<file path="src/rtl/vivepass_input_cond_if.sv">
// Button-side and event-side signals of the VivePass input conditioner.
// The slave modport is the conditioner; the master modport is its environment.
interface vivepass_input_cond_if;
  logic btn_d;
  logic btn_st;
  logic D;
  logic ST;
  logic d_held;
  logic st_held;

  modport master (
    output btn_d, btn_st,
    input  D, ST, d_held, st_held
  );

  modport slave (
    input  btn_d, btn_st,
    output D, ST, d_held, st_held
  );
endinterface

</file>
<file path="src/rtl/vivepass_input_cond.sv">
// Synchronises and debounces the digit and submit buttons and emits single-cycle
// D / ST event pulses, never both in the same cycle.
module vivepass_input_cond #(
  parameter int unsigned DEBOUNCE_CYCLES = 20,
  parameter int unsigned CNT_W           = $clog2(DEBOUNCE_CYCLES + 1)
) (
  input logic                  clk,
  input logic                  reset,
  vivepass_input_cond_if.slave bus
);

  typedef enum logic [2:0] {
    StLockout,
    StIdle,
    StArmPress,
    StHeld,
    StArmRelease
  } state_e;

  localparam logic [CNT_W-1:0] CntMax = CNT_W'(DEBOUNCE_CYCLES);
  localparam logic [CNT_W-1:0] CntOne = CNT_W'(1);

  // Channel index 0 is the digit key, 1 is the submit key.
  logic [1:0]       raw, sync1_q, s_q;
  state_e           state_q [2];
  state_e           state_d [2];
  logic [CNT_W-1:0] cnt_q   [2];
  logic [CNT_W-1:0] cnt_d   [2];
  logic [1:0]       press, held;
  logic             d_q, d_d, st_q, st_d, pend_q, pend_d, d_evt;

  assign raw = {bus.btn_st, bus.btn_d};

  function automatic logic [CNT_W-1:0] sat_inc(input logic [CNT_W-1:0] c);
    return (c == CntMax) ? c : c + CntOne;
  endfunction

  always_ff @(posedge clk or negedge reset) begin
    if (!reset) begin
      sync1_q <= '0;
      s_q     <= '0;
    end else begin
      sync1_q <= raw;
      s_q     <= sync1_q;
    end
  end

  always_ff @(posedge clk or negedge reset) begin
    if (!reset) begin
      for (int i = 0; i < 2; i++) begin
        state_q[i] <= StLockout;
        cnt_q[i]   <= '0;
      end
    end else begin
      for (int i = 0; i < 2; i++) begin
        state_q[i] <= state_d[i];
        cnt_q[i]   <= cnt_d[i];
      end
    end
  end

  always_comb begin
    for (int i = 0; i < 2; i++) begin
      state_d[i] = state_q[i];
      cnt_d[i]   = cnt_q[i];
      press[i]   = 1'b0;
      held[i]    = 1'b0;
      unique case (state_q[i])
        // A button held through reset must be seen released before it can arm.
        StLockout: begin
          if (s_q[i]) begin
            cnt_d[i] = '0;
          end else if (sat_inc(cnt_q[i]) == CntMax) begin
            state_d[i] = StIdle;
            cnt_d[i]   = '0;
          end else begin
            cnt_d[i] = sat_inc(cnt_q[i]);
          end
        end
        StIdle: begin
          if (s_q[i]) begin
            state_d[i] = StArmPress;
            cnt_d[i]   = CntOne;
          end
        end
        StArmPress: begin
          if (!s_q[i]) begin
            state_d[i] = StIdle;
            cnt_d[i]   = '0;
          end else if (sat_inc(cnt_q[i]) == CntMax) begin
            state_d[i] = StHeld;
            cnt_d[i]   = '0;
            press[i]   = 1'b1;
          end else begin
            cnt_d[i] = sat_inc(cnt_q[i]);
          end
        end
        StHeld: begin
          held[i] = 1'b1;
          if (!s_q[i]) begin
            state_d[i] = StArmRelease;
            cnt_d[i]   = CntOne;
          end
        end
        StArmRelease: begin
          held[i] = 1'b1;
          if (s_q[i]) begin
            state_d[i] = StHeld;
            cnt_d[i]   = '0;
          end else if (sat_inc(cnt_q[i]) == CntMax) begin
            state_d[i] = StIdle;
            cnt_d[i]   = '0;
          end else begin
            cnt_d[i] = sat_inc(cnt_q[i]);
          end
        end
        default: begin
          state_d[i] = StLockout;
          cnt_d[i]   = '0;
        end
      endcase
    end
  end

  // Submit wins a same-cycle collision; the digit event is deferred one cycle.
  always_comb begin
    d_evt  = press[0] | pend_q;
    st_d   = press[1];
    d_d    = d_evt & ~press[1];
    pend_d = d_evt & press[1];
  end

  always_ff @(posedge clk or negedge reset) begin
    if (!reset) begin
      d_q    <= 1'b0;
      st_q   <= 1'b0;
      pend_q <= 1'b0;
    end else begin
      d_q    <= d_d;
      st_q   <= st_d;
      pend_q <= pend_d;
    end
  end

  assign bus.D       = d_q;
  assign bus.ST      = st_q;
  assign bus.d_held  = held[0];
  assign bus.st_held = held[1];

endmodule

</file>
<file path="src/flat_wrapper.sv">
// flat-port wrapper written by rule: the top's interface ports become plain ports
module vivepass_input_cond_flat 
#(
  parameter int unsigned DEBOUNCE_CYCLES = 20,
  parameter int unsigned CNT_W           = $clog2(DEBOUNCE_CYCLES + 1)
)
  (clk, reset, bus_btn_d, bus_btn_st, bus_D, bus_ST, bus_d_held, bus_st_held);
  vivepass_input_cond_if bus_i ();
  input logic clk;
  input logic reset;
  input wire logic [$bits(bus_i.btn_d)-1:0] bus_btn_d;
  input wire logic [$bits(bus_i.btn_st)-1:0] bus_btn_st;
  output wire logic [$bits(bus_i.D)-1:0] bus_D;
  output wire logic [$bits(bus_i.ST)-1:0] bus_ST;
  output wire logic [$bits(bus_i.d_held)-1:0] bus_d_held;
  output wire logic [$bits(bus_i.st_held)-1:0] bus_st_held;
  assign bus_i.btn_d = bus_btn_d;
  assign bus_i.btn_st = bus_btn_st;
  assign bus_D = bus_i.D;
  assign bus_ST = bus_i.ST;
  assign bus_d_held = bus_i.d_held;
  assign bus_st_held = bus_i.st_held;
  vivepass_input_cond #(.DEBOUNCE_CYCLES(DEBOUNCE_CYCLES), .CNT_W(CNT_W)) u_core (.clk(clk), .reset(reset), .bus(bus_i));
endmodule
</file>
<file path="config.mk">
export PLATFORM = asap7
export DESIGN_NAME = vivepass_input_cond_flat
export DESIGN_NICKNAME = d
export VERILOG_FILES = /design/src/rtl/vivepass_input_cond_if.sv /design/src/rtl/vivepass_input_cond.sv /design/src/flat_wrapper.sv
export SDC_FILE = /design/constraint.sdc
export NUM_CORES = 1
export LEC_CHECK = 0
export ABC_AREA = 1
export BUFFER_PORTS_ARGS = -buffer_cell BUFx2_ASAP7_75t_R
export CELL_PAD_IN_SITES_DETAIL_PLACEMENT = 0
export CELL_PAD_IN_SITES_GLOBAL_PLACEMENT = 1
export CORE_MARGIN = 3
export CORE_UTILIZATION = 30
export CORNER = TC
export DETAILED_ROUTE_END_ITERATION = 6
export PLACE_DENSITY_LB_ADDON = 0.1
export SLEW_MARGIN = 20
export SYNTH_ARGS = -nofsm -noshare
export SYNTH_HDL_FRONTEND = slang
export SYNTH_SLANG_ARGS = --single-unit
</file>
<file path="constraint.sdc">
# times in ps, capacitances in fF
create_clock -name clk -period 595 [get_ports clk]
set_input_delay 59.5 -clock clk [delete_from_list [all_inputs] [get_ports clk]]
set_output_delay 59.5 -clock clk [all_outputs]
set_load 2 [all_outputs]
</file>
==> results of run 1 <==
[state kept, by name (all words and copies together) (netlist names)]
name,count
u_core.bus.D,1
u_core.bus.ST,1
u_core.cnt_q,10
u_core.pend_q,1
u_core.s_q,2
u_core.state_q,6
u_core.sync1_q,2
[repair_timing]
item                      4_1_cts  5_1_grt
resized for setup               0        0
hold endpoints to repair        2        0
hold buffers                    2        0
setup buffers                   0        0
[critical path: stages, from the launching register on]
cell         delay (ps)
DFFASRHQNx1          83
INVx1                32
AND3x1               41
AO21x1               21
BUFx2                21
[cell usage after synthesis, drive strengths merged (2+ instances only)]
cell	n	area, um^2
INV	43	2.07
DFFASRHQN	23	8.72
NAND2	22	2.04
NOR2	17	1.72
OAI21	17	1.98
AOI21	8	0.933
AO21	7	0.612
AND3	6	0.525
AND2	5	0.437
AO22	5	0.656
NAND3	5	1.06
XOR2	5	0.802
OA21	3	0.306
AND4	2	0.204
NOR3	2	0.452
OAI22	2	0.292
OR3	2	0.175
[worst max-delay path by stage]
stage / start / end / slack, ps / cells after the start
final: u_core.state_q[1] / bus_st_held / 287 / 4
after global routing: u_core.state_q[1] / bus_st_held / 274 / 4
after floorplan: u_core.cnt_q[6] / u_core.bus.D / 335 / 8
after global placement: u_core.cnt_q[5] / u_core.bus.D / 325 / 7
after CTS: u_core.state_q[1] / bus_st_held / 283 / 4
after detailed placement: u_core.cnt_q[5] / u_core.bus.D / 321 / 7
[cell families (layout without fill, tap and decap cells)]
| logic type | count (synthesis) | after routing | synth area share [%] |
|---|---|---|---|
| other | 1 | 23 | 0.185 |
| AOI/OAI and AO/OA | 45 | 45 | 21.8 |
| DFF | 23 | 23 | 36.8 |
| xor gates and xnor gates | 5 | 5 | 3.39 |
| and+or+nand+nor | 62 | 62 | 28.4 |
| buffers and inverters | 44 | 56 | 9.37 |
[per-stage QoR]
stage / total power, mW / hold slack, ps / worst slack [ps] / cells / util (%)
finish: 0.136 / 17.9 / 287 / 278 / 35.8
global route: 0.144 / 13.7 / 274 / 278 / 35.8
CTS: 0.139 / 15.9 / 283 / 278 / 35.8
detailed placement: 0.111 / 47.8 / 321 / 272 / 35.1
global placement: 0.111 / 46.8 / 325 / 272 / 35.1
floorplan: 0.106 / 38.3 / 335 / 202 / -
[power breakdown]
group / switching, mW / internal (mW)
combinational: 0.0385 / 0.0232
clock: 0.0143 / 0.0123
sequential: 0.00994 / 0.0381
total: 0.0628 / 0.0736
[area by class of cell]
class                      instances  share of cell area [%]
tap                               64                    6.80
tie                               23                    3.67
clock buffer                       4                    1.54
multi-input combinational        112                    46.3
sequential                        23                    31.8
timing repair buffer               9                    2.39
inverter                          43                    7.55
[layer usage]
metal  wire (um)  vias to the layer above  part of all wire (%)  track usage [%]
M7             0                        -                     0                0
M6             0                        0                     0                0
M5             3                        0                  0.75            0.532
M4            21                        3                   5.3            0.856
M3           182                       25                    46             4.10
M2           192                      805                    48             5.47
M1             -                      613                     -                -
==> impl_metrics.py, run 1 <==
metrics = {
    "timing": {
        "rsz0062_at_grt": "no",
        "relSlewSlack_pct": 66.8,
        "tightest_slew_ps": 106,
        "finalMaxSlewViolations": 0,
        "fin_setup_tns_ps": 0,
        "setup_viol": 0,
        "clock.fmax_ghz": 3.25,
        "hold_viol": 0,
        "period_needed_ps": 308,
        "fin_crit_sh_pct": 51.8,
        "final.setup_skew_ps": 4.75,
    },
    "die": {
        "io_pins": 8,
        "core_um2": 76.5,
        "die_w_um": 14.9,
        "rows": 32,
        "dieArea_um2": 221,
        "start_util_pct": 30.9,
        "die_h_um": 14.9,
    },
    "pwr": {
        "cellLeakagePower_nw": 18.6,
        "powerDensity_nw_per_um2": 4970,
        "ir_worst_vdd_mv": 1.15,
    },
    "global_routing": {
        "grt_util_all_layers_pct": 2.26,
        "grt_pass1_wl_um": 672,
        "grt_pass1_vias": 1391,
        "grt_max_degree": 24,
        "grt.overflow.total": 0,
    },
    "yosys": {
        "ys.flop_type": "DFFASRHQNx1",
        "synth_seq_cells": 23,
        "syn_inst": 180,
        "seq_area_frac_synth_pct": 36.8,
        "ys_warn_count": 1,
        "netlist_area_um2": 23.7,
        "syn_area_per_cell_um2": 0.131,
        "synth.distinct_cells": 29,
        "async_flop_share_pct": 100,
    },
    "routing": {
        "ant_nets": 0,
        "vias": 1446,
        "vias_per_cell": 5.20,
        "drc": 0,
        "drt-initial-drc-count": 9,
        "firstDrtPassIters": 2,
        "wire_per_inst_um": 1.44,
        "routed_wl_um": 399,
    },
    "cts": {
        "clockBufferDepth": 2,
        "cts_tree": "done",
        "path_clk_slew_ps": 42,
        "ctsHtreeMaxLevel": 1,
        "cts_root_buf": "BUFx2",
        "clk_latency_ps": 50,
        "clock-sinks": 23,
        "cts-buffers-inserted": 3,
    },
    "critical_path": {
        "reg2reg_depth": 7,
        "cp.required_ps": 536,
        "cp.arrival_ps": 249,
        "r2r_start": "u_core.cnt_q[5]",
        "rr_endpoint": "u_core.bus.D",
        "start_kind": "register",
        "rrSetupSlack_ps": 320,
        "cp-end-kind": "output port",
        "path_class": "reg -> out",
        "critPathMaxFanout": 6,
    },
    "finish": {
        "seqCellArea_um2": 8.72,
        "num-fill-cells": 386,
        "multi_input_area_um2": 12.7,
        "drive_gt1_share_pct": 22.0,
        "final_cell_mix": "INVx1 (32), DFFASRHQNx1 (23), TIEHIx1 (23), NAND2x1 (20), OAI21x1 (17)",
        "nNetsFinal": 219,
        "post-route-cell-area_um2": 27.4,
        "final_common_cell": "INVx1",
        "syn_to_final_growth_pct": 15.9,
        "diodes": 0,
    },
    "placed_design": {
        "dp_hpwl_um": 326,
        "port_buffers": 7,
        "globalplace.congestion": 0.518,
        "place_area_um2": 26.9,
    },
    "hold_path": {
        "hp-class": "in -> async",
    },
    "outcome": {
        "outcome": "finished clean",
    },
    "flow_run": {
        "maxCapViolCount": 0,
    },
}
No activity file was read; power rests on OpenSTA's default activity.
==> run 2: changes to the inputs <==
==> constraint.sdc (replaced) <==
# times in ps, capacitances in fF
create_clock -name clk -period 310 [get_ports clk]
set_input_delay 31 -clock clk [delete_from_list [all_inputs] [get_ports clk]]
set_output_delay 31 -clock clk [all_outputs]
set_load 2 [all_outputs]
==> run 2 against run 1 <==
Combinational power up 93%; worst setup slack worse by 260 ps; sequential cell count unchanged; sequential share of layout area down 0.25 points; cell area up 0.80%; total power up 93%.
==> impl_metrics.py, run 2 (same netlist as run 1, synthesis figures left out) <==
metrics = {
    "outcome": {
        "outcome": "finished clean",
    },
    "placed_design": {
        "place_area_um2": 26.9,
        "port_buffers": 7,
        "dp_hpwl_um": 326,
        "preCtsSetupSlack_ps": 35.2,
        "globalplace.congestion": 0.518,
    },
    "cts": {
        "path_clk_slew_ps": 40,
        "ctsHtreeMaxLevel": 1,
        "cts_tree": "done",
        "cts_setup_buffers": 0,
        "cts-buffers-inserted": 3,
        "cts_root_buf": "BUFx2",
        "clk_latency_ps": 49,
        "clock-sinks": 23,
        "clockBufferDepth": 2,
    },
    "pwr": {
        "cellLeakagePower_nw": 18.8,
        "p_clk_share_pct": 19.4,
        "comb_power_share_pct": 45.5,
        "ir_worst_vdd_mv": 2.20,
        "seqPwrFrac_pct": 35.1,
        "p_switching_mw": 0.121,
        "p_int_mw": 0.142,
        "switching_share_pct": 46.0,
        "powerDensity_nw_per_um2": 9500,
    },
    "critical_path": {
        "rr_endpoint": "u_core.bus.D",
        "crit_path_max_incr_delay_ps": 83,
        "start_kind": "register",
        "path_class": "reg -> out",
        "worstPathBufferInverterCount": 2,
        "cp_cell_sequence": "INVx1 > AND3x1 > AO21x1 > BUFx2",
        "cp.arrival_ps": 247,
        "rrSetupSlack_ps": 35,
        "cp.required_ps": 279,
        "critPathMaxFanout": 6,
        "crit_family": "flip-flops",
        "reg2reg_depth": 7,
        "r2r_start": "u_core.cnt_q[5]",
        "cp-end-kind": "output port",
        "crit_path_top_delay_cell": "DFFASRHQNx1",
    },
    "routing": {
        "vias": 1481,
        "firstDrtPassIters": 3,
        "drc": 0,
        "vias_per_cell": 5.27,
        "wire_per_inst_um": 1.43,
        "routed_wl_um": 402,
        "drt-initial-drc-count": 16,
        "ant_nets": 0,
    },
    "die": {
        "io_pins": 8,
        "die_h_um": 14.9,
        "dieArea_um2": 221,
        "rows": 32,
        "start_util_pct": 30.9,
        "core_um2": 76.5,
        "die_w_um": 14.9,
    },
    "timing": {
        "finalWorstSetupSlack_ps": 31.6,
        "clock.fmax_ghz": 3.59,
        "hold_viol": 0,
        "finalMaxSlewViolations": 0,
        "hold-worst-slack_ps": 4.00,
        "tightest_slew_ps": 106,
        "fin_setup_tns_ps": 0,
        "final.setup_skew_ps": 4.10,
        "setup_viol": 0,
        "period_needed_ps": 278,
        "relSlewSlack_pct": 67.0,
        "rsz0062_at_grt": "no",
        "fin_crit_sh_pct": 89.8,
    },
    "hold_path": {
        "hp-class": "in -> async",
    },
    "finish": {
        "regMostFlops": "u_core.cnt_q",
        "post-route-cell-area_um2": 27.6,
        "diodes": 0,
        "drive_gt1_share_pct": 23.0,
        "num-fill-cells": 391,
        "final_cell_mix": "INVx1 (32), DFFASRHQNx1 (23), TIEHIx1 (23), NAND2x1 (20), OAI21x1 (17)",
        "syn_to_final_growth_pct": 16.8,
        "largest_reg_flops": 10,
        "top_regs": "u_core.cnt_q: 10 flops, u_core.state_q: 6 flops",
        "nNetsFinal": 222,
        "final_common_cell": "INVx1",
    },
    "global_routing": {
        "grt_max_degree": 24,
        "grt_pass1_wl_um": 691,
        "grt.overflow.total": 0,
        "grt_util_all_layers_pct": 2.31,
        "grt_pass1_vias": 1446,
    },
    "flow_run": {
        "maxCapViolCount": 0,
    },
}
==> run 2: cell types whose count changed in the layout (fill, tap and decap cells not counted) <==
cell   before  now
BUFx2      12   15
==> run 2: worst max path at each step <==
stage	from	depth (start not counted)	end
after floorplan	u_core.cnt_q[6]	8	u_core.bus.D
after global placement	u_core.cnt_q[5]	7	u_core.bus.D
after detailed placement	u_core.cnt_q[5]	7	u_core.bus.D
after CTS	u_core.state_q[1]	4	bus_st_held
after global routing	u_core.state_q[1]	4	bus_st_held
final	u_core.state_q[1]	4	bus_st_held
==> run 2: cell type report <==
cell class | instances | area [um^2] | share of cell area [%]
multi-input cells | 112 | 12.7 | 45.9
flip-flops and latches | 23 | 8.72 | 31.5
inverters | 43 | 2.07 | 7.49
well taps | 64 | 1.87 | 6.75
tie cells | 23 | 1.01 | 3.64
repair buffers | 12 | 0.875 | 3.16
clock buffers | 4 | 0.423 | 1.53
==> run 2: power groups by stage <==
stage	sequential, mW	combinational (mW)	clock (mW)
floorplan	0.0885	0.115	0
global placement	0.0944	0.119	0
detailed placement	0.0946	0.119	0
CTS	0.0923	0.121	0.0537
global route	0.0935	0.127	0.0560
finish	0.0922	0.119	0.0510
==> run 2: layer usage <==
layer / share of wire, % / wire [um] / global-route usage, %
M2: 48 / 194 / 5.59
M3: 45 / 181 / 4.23
M4: 5.5 / 22 / 0.839
M5: 0.75 / 3 / 0.532
M6: 0 / 0 / 0
M7: 0 / 0 / 0
==> run 2: stage by stage <==
step	utilization, %	power (mW)	std cells
finish	36.1	0.263	281
global route	36.1	0.277	281
CTS	36.1	0.267	281
detailed placement	35.1	0.214	272
global placement	35.1	0.213	272
floorplan	-	0.203	202
==> run 2: what timing repair did <==
action / 4_1_cts / 5_1_grt
hold buffers: 5 / 0
hold endpoints to repair: 25 / 0
gates resized for setup: 0 / 0
endpoints found under the setup margin: 0 / 0
